**config.mk**
```make
export PLATFORM = ihp-sg13g2
export DESIGN_NAME = bank_account_server_flat
export DESIGN_NICKNAME = d
export VERILOG_FILES = /design/src/rtl/bank_account_server_if.sv /design/src/rtl/bank_account_server.sv /design/src/flat_wrapper.sv
export SDC_FILE = /design/constraint.sdc
export NUM_CORES = 1
export LEC_CHECK = 0
export ABC_AREA = 1
export BUFFER_PORTS_ARGS = -buffer_cell sg13g2_buf_4
export CAP_MARGIN = 10
export CORE_UTILIZATION = 50
export CTS_CLUSTER_DIAMETER = 60
export DETAILED_ROUTE_END_ITERATION = 10
export PLACE_DENSITY_LB_ADDON = 0.1
export SETUP_SLACK_MARGIN = 0.2
export SYNTH_ARGS = -nofsm -noshare
export SYNTH_HDL_FRONTEND = slang
export SYNTH_SLANG_ARGS = --single-unit
export TNS_END_PERCENT = 100
```
**constraint.sdc**
```tcl
create_clock -name clk -period 3.09 [get_ports clk]
set_input_delay 0.618 -clock clk [delete_from_list [all_inputs] [get_ports clk]]
set_output_delay 0.618 -clock clk [all_outputs]
set_load 0.05 [all_outputs]
```
**src/rtl/bank_account_server_if.sv**
```systemverilog
// Request/response channel between the ATM controller (master) and the bank server (slave).
interface bank_account_server_if #(
  parameter int CARD_W = 8,
  parameter int PIN_W  = 4,
  parameter int BAL_W  = 5
);
  logic              req_valid;
  logic              req_ready;
  logic [1:0]        req_op;
  logic [CARD_W-1:0] req_cardno;
  logic [PIN_W-1:0]  req_pin;
  logic [BAL_W-1:0]  req_amount;
  logic              rsp_valid;
  logic              rsp_ready;
  logic [2:0]        rsp_status;
  logic [BAL_W-1:0]  rsp_balance;

  modport master (
    output req_valid, req_op, req_cardno, req_pin, req_amount, rsp_ready,
    input  req_ready, rsp_valid, rsp_status, rsp_balance
  );

  modport slave (
    input  req_valid, req_op, req_cardno, req_pin, req_amount, rsp_ready,
    output req_ready, rsp_valid, rsp_status, rsp_balance
  );
endinterface

```
**src/rtl/bank_account_server.sv**
```systemverilog
// Bank-side account table: linear card search, PIN check with lockout, and
// deposit/withdraw/query against the authoritative balance.
//
// state  | meaning
// IDLE   | accepting provisioning writes or a new ATM request
// SEARCH | scanning one table entry per cycle for the captured card
// EXEC   | applying lock/PIN/op rules to the hit entry
// RESP   | holding the response until the ATM takes it
module bank_account_server #(
  parameter int NUM_ACCTS  = 8,
  parameter int CARD_W     = 8,
  parameter int PIN_W      = 4,
  parameter int BAL_W      = 5,
  parameter int LOCK_LIMIT = 3,
  localparam int IDX_W     = $clog2(NUM_ACCTS),
  localparam int CNT_W     = $clog2(LOCK_LIMIT + 1)
) (
  input  logic              clk,
  input  logic              rst_n,
  bank_account_server_if.slave bus,
  input  logic              prog_en,
  input  logic [IDX_W-1:0]  prog_idx,
  input  logic [CARD_W-1:0] prog_cardno,
  input  logic [PIN_W-1:0]  prog_pin,
  input  logic [BAL_W-1:0]  prog_balance
);

  typedef enum logic [1:0] {S_IDLE, S_SEARCH, S_EXEC, S_RESP} state_t;

  localparam logic [1:0] OP_VERIFY   = 2'b00;
  localparam logic [1:0] OP_DEPOSIT  = 2'b01;
  localparam logic [1:0] OP_WITHDRAW = 2'b10;

  localparam logic [2:0] ST_OK           = 3'b000;
  localparam logic [2:0] ST_NOT_FOUND    = 3'b001;
  localparam logic [2:0] ST_BAD_PIN      = 3'b010;
  localparam logic [2:0] ST_LOCKED       = 3'b011;
  localparam logic [2:0] ST_INSUFFICIENT = 3'b100;
  localparam logic [2:0] ST_OVERFLOW     = 3'b101;
  localparam logic [2:0] ST_BAD_AMOUNT   = 3'b110;

  localparam logic [IDX_W-1:0] LAST_IDX = IDX_W'(NUM_ACCTS - 1);
  localparam logic [CNT_W-1:0] LIMIT    = CNT_W'(LOCK_LIMIT);

  state_t            state_q, state_d;
  logic [1:0]        op_q, op_d;
  logic [CARD_W-1:0] card_q, card_d;
  logic [PIN_W-1:0]  pin_q, pin_d;
  logic [BAL_W-1:0]  amt_q, amt_d;
  logic [IDX_W-1:0]  idx_q, idx_d;
  logic [2:0]        status_q, status_d;
  logic [BAL_W-1:0]  rbal_q, rbal_d;

  logic [NUM_ACCTS-1:0] valid_q, valid_d;
  logic [NUM_ACCTS-1:0] lock_q, lock_d;
  logic [CNT_W-1:0]     cnt_q   [NUM_ACCTS];
  logic [CNT_W-1:0]     cnt_d   [NUM_ACCTS];
  logic [CARD_W-1:0]    acard_q [NUM_ACCTS];
  logic [CARD_W-1:0]    acard_d [NUM_ACCTS];
  logic [PIN_W-1:0]     apin_q  [NUM_ACCTS];
  logic [PIN_W-1:0]     apin_d  [NUM_ACCTS];
  logic [BAL_W-1:0]     abal_q  [NUM_ACCTS];
  logic [BAL_W-1:0]     abal_d  [NUM_ACCTS];

  logic [BAL_W:0] sum;
  logic           hit;

  assign bus.req_ready   = (state_q == S_IDLE) && !prog_en;
  assign bus.rsp_valid   = (state_q == S_RESP);
  assign bus.rsp_status  = status_q;
  assign bus.rsp_balance = rbal_q;

  always_ff @(posedge clk or negedge rst_n) begin
    if (!rst_n) begin
      state_q  <= S_IDLE;
      op_q     <= '0;
      card_q   <= '0;
      pin_q    <= '0;
      amt_q    <= '0;
      idx_q    <= '0;
      status_q <= ST_OK;
      rbal_q   <= '0;
      valid_q  <= '0;
      lock_q   <= '0;
      cnt_q    <= '{default: '0};
      acard_q  <= '{default: '0};
      apin_q   <= '{default: '0};
      abal_q   <= '{default: '0};
    end else begin
      state_q  <= state_d;
      op_q     <= op_d;
      card_q   <= card_d;
      pin_q    <= pin_d;
      amt_q    <= amt_d;
      idx_q    <= idx_d;
      status_q <= status_d;
      rbal_q   <= rbal_d;
      valid_q  <= valid_d;
      lock_q   <= lock_d;
      cnt_q    <= cnt_d;
      acard_q  <= acard_d;
      apin_q   <= apin_d;
      abal_q   <= abal_d;
    end
  end

  always_comb begin
    state_d  = state_q;
    op_d     = op_q;
    card_d   = card_q;
    pin_d    = pin_q;
    amt_d    = amt_q;
    idx_d    = idx_q;
    status_d = status_q;
    rbal_d   = rbal_q;
    valid_d  = valid_q;
    lock_d   = lock_q;
    cnt_d    = cnt_q;
    acard_d  = acard_q;
    apin_d   = apin_q;
    abal_d   = abal_q;

    // Extra bit catches deposit overflow without wrapping.
    sum = {1'b0, abal_q[idx_q]} + {1'b0, amt_q};
    hit = valid_q[idx_q] && (acard_q[idx_q] != '0) && (acard_q[idx_q] == card_q);

    case (state_q)
      S_IDLE: begin
        if (prog_en) begin
          if (int'(prog_idx) < NUM_ACCTS) begin
            valid_d[prog_idx] = (prog_cardno != '0);
            lock_d[prog_idx]  = 1'b0;
            cnt_d[prog_idx]   = '0;
            acard_d[prog_idx] = prog_cardno;
            apin_d[prog_idx]  = prog_pin;
            abal_d[prog_idx]  = prog_balance;
          end
        end else if (bus.req_valid) begin
          op_d    = bus.req_op;
          card_d  = bus.req_cardno;
          pin_d   = bus.req_pin;
          amt_d   = bus.req_amount;
          idx_d   = '0;
          state_d = S_SEARCH;
        end
      end

      S_SEARCH: begin
        if (hit) begin
          state_d = S_EXEC;
        end else if (idx_q == LAST_IDX) begin
          status_d = ST_NOT_FOUND;
          rbal_d   = '0;
          state_d  = S_RESP;
        end else begin
          idx_d = idx_q + IDX_W'(1);
        end
      end

      S_EXEC: begin
        state_d = S_RESP;
        if (lock_q[idx_q]) begin
          status_d = ST_LOCKED;
          rbal_d   = '0;
        end else if (apin_q[idx_q] != pin_q) begin
          if (cnt_q[idx_q] < LIMIT) cnt_d[idx_q] = cnt_q[idx_q] + CNT_W'(1);
          if (cnt_q[idx_q] >= LIMIT - CNT_W'(1)) lock_d[idx_q] = 1'b1;
          status_d = ST_BAD_PIN;
          rbal_d   = '0;
        end else begin
          cnt_d[idx_q] = '0;
          status_d     = ST_OK;
          rbal_d       = abal_q[idx_q];
          if (op_q == OP_DEPOSIT || op_q == OP_WITHDRAW) begin
            if (amt_q == '0) begin
              status_d = ST_BAD_AMOUNT;
            end else if (op_q == OP_DEPOSIT) begin
              if (sum[BAL_W]) begin
                status_d = ST_OVERFLOW;
              end else begin
                abal_d[idx_q] = sum[BAL_W-1:0];
                rbal_d        = sum[BAL_W-1:0];
              end
            end else if (amt_q > abal_q[idx_q]) begin
              status_d = ST_INSUFFICIENT;
            end else begin
              abal_d[idx_q] = abal_q[idx_q] - amt_q;
              rbal_d        = abal_q[idx_q] - amt_q;
            end
          end else if (op_q == OP_VERIFY) begin
            rbal_d = abal_q[idx_q];
          end
        end
      end

      S_RESP: begin
        if (bus.rsp_ready) state_d = S_IDLE;
      end

      default: state_d = S_IDLE;
    endcase
  end

endmodule

```
**src/flat_wrapper.sv**
```systemverilog
// flat-port wrapper written by rule: the top's interface ports become plain ports
module bank_account_server_flat 
#(
  parameter int NUM_ACCTS  = 8,
  parameter int CARD_W     = 8,
  parameter int PIN_W      = 4,
  parameter int BAL_W      = 5,
  parameter int LOCK_LIMIT = 3,
  localparam int IDX_W     = $clog2(NUM_ACCTS),
  localparam int CNT_W     = $clog2(LOCK_LIMIT + 1)
)
  (clk, rst_n, prog_en, prog_idx, prog_cardno, prog_pin, prog_balance, bus_req_valid, bus_req_op, bus_req_cardno, bus_req_pin, bus_req_amount, bus_rsp_ready, bus_req_ready, bus_rsp_valid, bus_rsp_status, bus_rsp_balance);
  bank_account_server_if #(.CARD_W(CARD_W), .PIN_W(PIN_W), .BAL_W(BAL_W)) bus_i ();
  input  logic clk;
  input  logic rst_n;
  input  logic prog_en;
  input  logic [IDX_W-1:0] prog_idx;
  input  logic [CARD_W-1:0] prog_cardno;
  input  logic [PIN_W-1:0] prog_pin;
  input  logic [BAL_W-1:0] prog_balance;
  input wire logic [$bits(bus_i.req_valid)-1:0] bus_req_valid;
  input wire logic [$bits(bus_i.req_op)-1:0] bus_req_op;
  input wire logic [$bits(bus_i.req_cardno)-1:0] bus_req_cardno;
  input wire logic [$bits(bus_i.req_pin)-1:0] bus_req_pin;
  input wire logic [$bits(bus_i.req_amount)-1:0] bus_req_amount;
  input wire logic [$bits(bus_i.rsp_ready)-1:0] bus_rsp_ready;
  output wire logic [$bits(bus_i.req_ready)-1:0] bus_req_ready;
  output wire logic [$bits(bus_i.rsp_valid)-1:0] bus_rsp_valid;
  output wire logic [$bits(bus_i.rsp_status)-1:0] bus_rsp_status;
  output wire logic [$bits(bus_i.rsp_balance)-1:0] bus_rsp_balance;
  assign bus_i.req_valid = bus_req_valid;
  assign bus_i.req_op = bus_req_op;
  assign bus_i.req_cardno = bus_req_cardno;
  assign bus_i.req_pin = bus_req_pin;
  assign bus_i.req_amount = bus_req_amount;
  assign bus_i.rsp_ready = bus_rsp_ready;
  assign bus_req_ready = bus_i.req_ready;
  assign bus_rsp_valid = bus_i.rsp_valid;
  assign bus_rsp_status = bus_i.rsp_status;
  assign bus_rsp_balance = bus_i.rsp_balance;
  bank_account_server #(.NUM_ACCTS(NUM_ACCTS), .CARD_W(CARD_W), .PIN_W(PIN_W), .BAL_W(BAL_W), .LOCK_LIMIT(LOCK_LIMIT)) u_core (.clk(clk), .rst_n(rst_n), .bus(bus_i), .prog_en(prog_en), .prog_idx(prog_idx), .prog_cardno(prog_cardno), .prog_pin(prog_pin), .prog_balance(prog_balance));
endmodule
```
Word-level counts from Yosys, hierarchy flattened
Cells that the tools add are included.

cells by class
  reduce and logical (&&, ||, !) cells = 24
  bitwise logic cells = 10
  add/subtract/negate cells = 4
  mux-type cells = 89
  order comparisons = 11
  equal/unequal tests = 25

operators by type and width
  kind                  count
  $mux W40              8
  $bwmux W40            3
  $pmux W40 S2          1
  $mux W5               13
  $bwmux W64            1
  $mux W16              4
  $mux W8               7
  $mux W3               13
  $and A16 B16 Y16      2
  $bwmux W32            1
  $not A16 Y16          2
  $pmux W16 S2          1
  $demux W5 S3          2
  $bmux W8 S3           1
  $demux W8 S3          1
  $mux W2               9
  $ne A2 B2 Y1 const B  9
  $bwmux W16            1
  $pmux W8 S2           1
  $reduce_bool A8 Y1    2
  $bmux W5 S3           1
  $bmux W4 S3           1
  $demux W2 S3          2
  $demux W4 S3          1
  45 further kinds      76

word-level totals
  logic and storage cells = 205
  input bits = 44
  register bits = 200
  output and inout bits = 10

Logic depth before layout (Yosys ltp)
Gate-level depths: netlist of run 1.

  word-level depth = 13
  depth in mapped cells = 26

Worst setup path after synthesis of run 1
OpenSTA, ideal clock, no wires.

  path kind = flip-flop to flip-flop
  from = reg u_core.idx_q[0]
  to = reg u_core.abal_q[19] (netlist name)
  setup time = 120 ps
  buffers on the path = 6
  setup slack = 1120 ps
  clock period less this slack = 1970 ps
  required time = 2970 ps
  cell stages (with the launch flop) = 24
  arrival = 1851 ps
  cells stage by stage = dfrbpq_1 > buf_16 > buf_16 > nand2_1 > buf_8 > nor2b_1 > nor4_1 > nand2_2 > inv_1 > nor2_1 > or2_1 > buf_2 > nand2_2 > nand2_2 > nand2_2 > nand2_2 > nand2_2 > nand3_1 > nand2_2 > buf_8 > nand3_1 > buf_8 > nand2_2 > nand2_2

on the way
  cells in the longest elaborated chain, start to end = 13
  elaborated cells on any way between the ends = 33
  classes of those cells = add/sub (2); order compare (3); eq/ne (5); mux (20); bitwise (1); reduce/logical (2)

ends and longest elaborated chain
  what                                                                         RTL line                                                                            source
  start, declared                                                              bank_account_server.sv:50                                                           logic [IDX_W-1:0] idx_q, idx_d;
  start signal, assigned                                                       bank_account_server.sv:95                                                           idx_q <= idx_d;
  $not A3 Y4 (not written as such)                                             n/a
  $bmux W5 S3, or another cell as far along                                    bank_account_server.sv:124, bank_account_server.sv:184, bank_account_server.sv:187
  $mux W5 (not written as such) / $logic_and A1 B1 Y1 (equally long branches)  n/a
  $mux W5 (on tied branches)                                                   n/a
  $sub A5 B5 Y5, or another cell as far along                                  bank_account_server.sv:187                                                          abal_d[idx_q] = abal_q[idx_q] - amt_q;
  $bwmux W40 (on tied branches)                                                bank_account_server.sv:187, bank_account_server.sv:181
  $mux W40 (on tied branches)                                                  bank_account_server.sv:184, bank_account_server.sv:178
  $mux W40                                                                     bank_account_server.sv:177                                                          end else if (op_q == OP_DEPOSIT) begin
  $mux W40                                                                     bank_account_server.sv:175                                                          if (amt_q == '0) begin
  $mux W40                                                                     bank_account_server.sv:174                                                          if (op_q == OP_DEPOSIT || op_q == OP_WITHDRAW) begin
  $mux W40                                                                     bank_account_server.sv:165                                                          end else if (apin_q[idx_q] != pin_q) begin
  $mux W40                                                                     bank_account_server.sv:162                                                          if (lock_q[idx_q]) begin
  $pmux W40 S2                                                                 bank_account_server.sv:127                                                          case (state_q)
  end signal, assigned                                                         bank_account_server.sv:103                                                          abal_q <= abal_d;
  end, declared                                                                bank_account_server.sv:62                                                           logic [BAL_W-1:0] abal_q [NUM_ACCTS];

Parallel ways exist; a longest one is shown, timed or not. The select of a mux whose other input is x is not followed.
A chain may end at the register's enable or synchronous reset.

Worst setup path in the final report of run 1
  from = reg u_core.idx_q[0]
  to = reg u_core.abal_q[4] (netlist name)

The elaborated chain is that of the path after synthesis.

==> results of run 1 <==
-- sequential cells by signal, indices dropped and copies added (netlist names), 8 cells and up --
name,flops
u_core.cnt_q,16
u_core.card_q,8
u_core.valid_q,8
u_core.apin_q,32
u_core.acard_q,64
u_core.lock_q,8
u_core.abal_q,40
-- where the power goes --
part | switching (W) | total [W] | internal, W
logic | 0.00204 | 0.00313 | 0.00109
clock network | 0.000832 | 0.00238 | 0.00155
registers | 0.000416 | 0.00533 | 0.00491
total | 0.00329 | 0.0108 | 0.00755
-- kinds of logic after synthesis --
family	share of synthesized area
and+or+nand+nor	0.262
AOI/OAI and AO/OA	0.148
buffers and inverters	0.0841
DFF	0.478
muxes	0.0195
xor gates and xnor gates	0.00849
-- tightest hold or removal path, delay by kind of cell, from the launching register on --
family	cells	cell delay, ns
compound gates	1	0.05
simple gates	1	0.03
flops	1	0.18
-- routing by layer --
metal | up-vias | global-route usage
Metal4 | 4 | 0.00286
Metal2 | 4832 | 0.272
Metal3 | 328 | 0.177
Metal1 | 5122 | -
Metal5 | - | 0
-- metrics by stage --
step                worst slack (ns)  instances  utilization
floorplan                       1.12       1387            -
global placement               0.388       1474        0.522
detailed placement             0.344       1474        0.522
CTS                            0.313       1531        0.560
global route                   0.212       1542        0.563
finish                         0.469       1542        0.563
-- repair_timing --
item	4_1_cts	5_1_grt
setup buffers	0	11
endpoints found under the setup margin	0	43
resized for setup	0	7
-- cells in the final DEF, fill, tap and decap left out --
cell,Yosys,final
sg13g2_a21o_1,4,4
sg13g2_a21oi_1,129,129
sg13g2_a221oi_1,5,5
sg13g2_a22oi_1,64,64
sg13g2_and2_1,8,8
sg13g2_and4_1,1,1
sg13g2_buf_1,59,125
sg13g2_buf_16,2,16
sg13g2_buf_2,7,13
sg13g2_buf_4,10,53
sg13g2_buf_8,16,34
sg13g2_dfrbpq_1,200,200
sg13g2_inv_1,102,109
sg13g2_inv_2,5,6
sg13g2_inv_4,1,1
sg13g2_inv_8,1,1
sg13g2_mux2_1,22,22
sg13g2_nand2_1,214,213
sg13g2_nand2_2,80,81
sg13g2_nand2b_1,10,10
sg13g2_nand3_1,41,41
sg13g2_nand3b_1,5,5
sg13g2_nand4_1,54,54
sg13g2_nor2_1,163,162
sg13g2_nor2_2,8,9
sg13g2_nor2b_1,20,20
sg13g2_nor2b_2,1,1
sg13g2_nor3_1,16,16
sg13g2_nor3_2,4,4
sg13g2_nor4_1,6,5
sg13g2_nor4_2,0,1
sg13g2_o21ai_1,115,115
sg13g2_or2_1,2,2
sg13g2_xnor2_1,7,7
sg13g2_xor2_1,5,5
-- layout make-up --
cell class | count | area [um^2]
repair buffers | 192 | 1820
fillers | 2269 | 17700
multi-input cells | 984 | 9010
inverters | 109 | 622
clock buffers | 49 | 1500
flip-flops and latches | 200 | 9800
clock inverters | 8 | 43.5
-- worst min-delay path by stage --
stage	endpoint	slack, ns
floorplan	u_core.lock_q[6]	0.26
global placement	u_core.lock_q[1]	0.27
detailed placement	u_core.lock_q[1]	0.28
CTS	u_core.abal_q[38]	0.29
global route	u_core.abal_q[38]	0.29
finish	u_core.lock_q[1]	0.29
==> impl_metrics.py, run 1 <==
metrics = {
    "status": {
        "run_status": "complete, but fails checks",
        "violations": "fanout limit",
    },
    "drt": {
        "drt-vias-per-instance": 6.67,
        "total_vias_in_the_final_route": 10300,
        "drt-initial-drc-count": 760,
        "routed_wirelength_um": 46900,
        "wl_per_cell_um": 30.4,
        "drt_pre_antenna_iters": 5,
        "wl_metal3_um": 20800,
        "antenna_violating_nets_post_route": 0,
        "top_layer": "Metal5",
        "metal4_length_um": 2150,
        "route.layer.metal2.wl_um": 23900,
        "drc_errors": 0,
    },
    "synth": {
        "netlist_instances": 1387,
        "syn-mean-instance-area_um2": 14.8,
        "synth_top_area_share": 0.478,
        "yosys.cell_count.top_type": "sg13g2_nand2_1",
        "synth_common_cells": "sg13g2_nand2_1, sg13g2_dfrbpq_1, sg13g2_nor2_1",
        "post_synth_num_cell_types": 34,
        "synth_top_cells_by_area": "sg13g2_dfrbpq_1, sg13g2_nand2_1, sg13g2_nor2_1",
        "post_synthesis_register_bit_count": 200,
        "post_synth_design_cell_area_um2": 20500,
        "synth_top_flop_cell": "sg13g2_dfrbpq_1",
        "share_of_synthesized_area_occupied_by_flip_flops_and_latches": 0.478,
        "postSynthNetCount": 1431,
        "netlist.top_cell.by_area": "sg13g2_dfrbpq_1",
        "synth.yosys.warnings": 1,
    },
    "final_layout": {
        "post_route_cells_drive_above_1_share": 0.143,
        "num_antenna_cells": 0,
        "syn2layout_area_growth_pct": 11.1,
        "final_nets": 1580,
        "fin_area_um2": 22800,
    },
    "placement": {
        "placed_cell_area_um2": 21100,
        "hpwl_reported_at_the_end_of_detailed_placement_um": 35800,
        "io_buffers": 53,
        "global_placement_routability_congestion": 0.487,
    },
    "floorplan": {
        "placement_rows": 53,
        "fp.coreArea_um2": 40500,
        "io-pin-count": 54,
        "taps": 0,
        "floorplan.initialDensity": 0.507,
        "floorplan.die.height_um": 238,
        "floorplan.die.width_um": 238,
        "die_area_um2": 56400,
    },
    "grt": {
        "globalRouteOverflowTotal": 0,
        "largest_net_degree_at_the_start_of_global_routing": 17,
        "grt.total_usage": 0.110,
        "grt_first_pass_wirelength_um": 71300,
        "grt_antenna_before_repair": 0,
        "first_global_vias": 10200,
    },
    "setup_path": {
        "critical-path-top-cell-by-count": "sg13g2_nand2_2",
        "cp.required_ns": 3.35,
        "worst-endpoint-arrival_ns": 2.88,
        "worst_setup_path_endpoint": "u_core.abal_q[4]",
        "critical_path_depth": 19,
        "ff2ff_setup_slack_ns": 0.47,
        "crit_chain": "buf_2 > nand2_2 > nor2_2 > nand2_1 > o21ai_1 > nor2_1 > nand2_2 > xnor2_1 > nor2_1 > nor3_2 > nor3_2 > nor3_1 > nor2_1 > nand3_1 > nand2_2 > buf_2 > nand3_1 > nand2_2 > nand2_2",
        "path_class": "reg -> reg",
        "timing.critical_path.to_type": "register",
        "critical_path.slowest_cell": "sg13g2_nand3_1",
        "worst_r2r_endpoint": "u_core.abal_q[4]",
        "path_max_fanout": 8,
        "critical_path.top_delay_family": "simple AND/OR/NAND/NOR gates",
        "r2r.worst_path.cells": 19,
        "worstSetupStartpoint": "u_core.idx_q[0]",
        "cp-start-kind": "register",
        "critical-path-max-stage-delay_ns": 0.29,
        "worst_r2r_startpoint": "u_core.idx_q[0]",
        "cp_num_buf_inv": 2,
    },
    "timing": {
        "rsz0062_at_grt": "no",
        "timing.final.max_slew_violations": 0,
        "clock-skew-final_ns": 0.00857,
        "timing.max_slew.rel_slack": 0.792,
        "timing.final.setup_violations": 0,
        "max_freq_mhz": 382,
        "min_period_over_period": 0.848,
        "tightest_slew_ns": 0.521,
        "hold-worst-slack_ns": 0.290,
        "fanout_violations": 1,
        "hold_violations": 0,
        "tns_ns": 0,
        "period_needed_ns": 2.62,
    },
    "clock_network": {
        "cts.reportedPaths.clkPinSlew_ns": 0.03,
        "tritoncts": "done",
        "htreeDepth": 5,
        "clockRootBuffer": "sg13g2_buf_8",
        "numCtsBuffers": 49,
        "cts.sinks": 200,
        "clock_tree.buffer_depth": 3,
        "postCtsHoldBufs": 0,
        "latest_clock_arrival_within_the_worst_skew_pair_ns": 0.38,
    },
    "pwr": {
        "power_density_nw_per_um2": 475,
        "report.power.total_w": 0.0108,
        "max_ir_drop_vdd_uv": 20800,
        "total_leakage_power_nw": 1230,
    },
    "hold_path": {
        "hp_class": "reg -> reg",
        "min_from": "u_core.lock_q[1]",
        "hold_crit_depth": 2,
    },
    "flow_run": {
        "maxCapViolCount": 0,
    },
}
Note: power is estimated with default switching activity, not from simulation.
==> inputs of run 2 (changes only) <==
==> constraint.sdc (replaced) <==
create_clock -name clk -period 2.3 [get_ports clk]
set_input_delay 0.46 -clock clk [delete_from_list [all_inputs] [get_ports clk]]
set_output_delay 0.46 -clock clk [all_outputs]
set_load 0.05 [all_outputs]
==> run 2 against run 1 <==
Compared with the run above:
- the run still ends with fanout limit unresolved
- largest power group unchanged
- via count rose by 4.2%
- die area did not move
- non-clock buffer count rose by 119
==> impl_metrics.py, run 2 (synthesized netlist as in run 1, its figures left out) <==
metrics = {
    "status": {
        "run_status": "complete, but fails checks",
        "violations": "fanout limit",
    },
    "clock_network": {
        "cts.reportedPaths.clkPinSlew_ns": 0.03,
        "numCtsBuffers": 49,
        "cts.sinks": 200,
        "latest_clock_arrival_within_the_worst_skew_pair_ns": 0.38,
        "tritoncts": "done",
        "clock_tree.buffer_depth": 3,
        "clockRootBuffer": "sg13g2_buf_8",
        "htreeDepth": 5,
    },
    "timing": {
        "rsz0062_at_grt": "yes",
        "clock-skew-final_ns": 0.0191,
        "tightest_slew_ns": 0.586,
        "period_needed_ns": 2.25,
        "max_freq_mhz": 445,
        "min_period_over_period": 0.977,
        "timing.final.max_slew_violations": 0,
        "hold_violations": 0,
        "fanout_violations": 1,
        "timing.max_slew.rel_slack": 0.766,
        "timing.final.setup_violations": 0,
    },
    "setup_path": {
        "r2r.worst_path.cells": 24,
        "path_class": "reg -> reg",
        "worst_r2r_endpoint": "u_core.abal_q[4]",
        "worstSetupStartpoint": "u_core.idx_q[1]",
        "cp-start-kind": "register",
        "cp.required_ns": 2.56,
        "path_max_fanout": 6,
        "worst-endpoint-arrival_ns": 2.51,
        "worst_r2r_startpoint": "u_core.idx_q[1]",
        "timing.critical_path.to_type": "register",
        "ff2ff_setup_slack_ns": 0.05,
    },
    "floorplan": {
        "floorplan.initialDensity": 0.507,
        "placement_rows": 53,
        "fp.coreArea_um2": 40500,
        "floorplan.die.width_um": 238,
        "floorplan.die.height_um": 238,
        "io-pin-count": 54,
        "taps": 0,
        "die_area_um2": 56400,
    },
    "drt": {
        "routed_wirelength_um": 47900,
        "drt-vias-per-instance": 6.46,
        "total_vias_in_the_final_route": 10700,
        "antenna_violating_nets_post_route": 0,
        "drt_pre_antenna_iters": 5,
        "drc_errors": 0,
        "drt-initial-drc-count": 761,
        "wl_per_cell_um": 28.8,
    },
    "pwr": {
        "total_leakage_power_nw": 1150,
        "power_density_nw_per_um2": 632,
        "max_ir_drop_vdd_uv": 22400,
        "report.power.total_w": 0.0156,
    },
    "grt": {
        "first_global_vias": 10500,
        "globalRouteOverflowTotal": 0,
        "grt.total_usage": 0.111,
        "groute.layer.metal2.usage": 0.271,
        "grt_antenna_before_repair": 0,
        "largest_net_degree_at_the_start_of_global_routing": 17,
        "metal3_usage": 0.176,
        "grt-busiest-layer": "Metal2",
        "metal4_usage_grt": 0.00896,
        "grt_first_pass_wirelength_um": 72300,
    },
    "placement": {
        "hpwl_reported_at_the_end_of_detailed_placement_um": 36500,
        "io_buffers": 53,
        "global_placement_routability_congestion": 0.473,
        "placed_cell_area_um2": 22000,
    },
    "hold_path": {
        "min_from": "bus_req_amount[2]",
        "hold_crit_depth": 3,
        "min_delay_worst_endpoint": "u_core.amt_q[2]",
        "hp_class": "in -> reg",
    },
    "flow_run": {
        "maxCapViolCount": 0,
    },
    "final_layout": {
        "fin_area_um2": 24600,
        "largest_register_ff_count": 64,
        "top_register": "u_core.acard_q",
        "top_regs": "u_core.acard_q x64, u_core.abal_q x40, u_core.apin_q x32",
        "syn2layout_area_growth_pct": 20.1,
        "post_route_cells_drive_above_1_share": 0.208,
        "n_fill_cell": 2184,
        "final_nets": 1699,
        "layout.cells.most_common": "sg13g2_dfrbpq_1",
        "num_antenna_cells": 0,
        "layout_common_cells": "sg13g2_dfrbpq_1, sg13g2_nand2_1, sg13g2_buf_1",
    },
}
## run 2: cell types whose count changed in the layout (fill, tap and decap cells not counted), moves of 3 or more
cell | before | now
sg13g2_dfrbpq_1 | 200 | 197
sg13g2_dfrbpq_2 | 0 | 3
sg13g2_buf_1 | 125 | 172
sg13g2_a21oi_1 | 129 | 122
sg13g2_nand2_1 | 213 | 186
sg13g2_nor2_1 | 162 | 153
sg13g2_nor2_2 | 9 | 18
sg13g2_a21oi_2 | 0 | 7
sg13g2_buf_8 | 34 | 64
sg13g2_buf_2 | 13 | 34
sg13g2_buf_4 | 53 | 72
sg13g2_nand2_2 | 81 | 108
## run 2: how the worst max path moves through the flow
stage / end / slack [ns] / cells past startpoint
2_1_floorplan: u_core.abal_q[19] / 0.33 / 23
3_3_place_gp: u_core.abal_q[7] / -0.17 / 16
3_5_place_dp: u_core.abal_q[8] / -0.21 / 16
4_1_cts: u_core.abal_q[29] / 0.14 / 25
5_1_grt: u_core.abal_q[29] / -0.1 / 25
6_report: u_core.abal_q[4] / 0.05 / 24
## run 2: critical path, cell delays in order (launching register included)
cell	delay [ns]
sg13g2_dfrbpq_2	0.23
sg13g2_buf_8	0.10
sg13g2_nor3_2	0.13
sg13g2_buf_2	0.13
sg13g2_buf_8	0.08
sg13g2_nand2_2	0.04
sg13g2_o21ai_1	0.05
sg13g2_nor2_2	0.07
sg13g2_nand2_2	0.05
sg13g2_xnor2_1	0.10
sg13g2_buf_2	0.11
sg13g2_nand2_2	0.04
sg13g2_nand2_2	0.06
sg13g2_nand2_2	0.05
sg13g2_nand2_2	0.06
sg13g2_nand2_2	0.04
sg13g2_nand2_2	0.05
sg13g2_nand2_2	0.04
sg13g2_nand3_1	0.14
sg13g2_nand2_2	0.09
sg13g2_buf_2	0.10
sg13g2_buf_8	0.08
sg13g2_buf_2	0.08
sg13g2_nand4_1	0.17
sg13g2_nand2_2	0.05
## run 2: what timing repair did
item	in CTS	in global routing
pin swaps	15	47
endpoints found under the setup margin	77	77
hold buffers	0	0
gates cloned	0	0
gates resized for setup	55	82
setup buffers	18	27
## run 2: power breakdown
group | total, W | switching [W] | internal (W)
logic | 0.00526 | 0.00304 | 0.00222
registers | 0.00716 | 0.000558 | 0.00660
clock network | 0.00315 | 0.00107 | 0.00208
total | 0.0156 | 0.00467 | 0.0109
## run 2: layout make-up
cell class                 count  area (um^2)  area share
inverter                     109          639      0.0259
sequential                   200         9800       0.398
timing repair buffer         311         3420       0.139
clock buffer                  49         1500      0.0611
multi-input combinational    984         9220       0.374
clock inverter                 8         43.5     0.00177
## run 2: per-stage QoR
stage	hold slack, ns	util	cells	TNS [ns]	setup WS, ns
final	0.250	0.608	1661	0	0.0531
after global routing	0.192	0.608	1661	-1.29	-0.0971
after CTS	0.231	0.592	1634	0	0.137
after detailed placement	0.277	0.543	1559	-6.31	-0.206
after global placement	0.275	0.543	1559	-5.14	-0.170
after floorplan	0.262	-	1387	0	0.330
## run 2: metal layers
metal / up-vias / wire, um
Metal5: - / 34
Metal1: 5370 / -
Metal3: 346 / 20600
Metal4: 2 / 2980
Metal2: 5005 / 24300
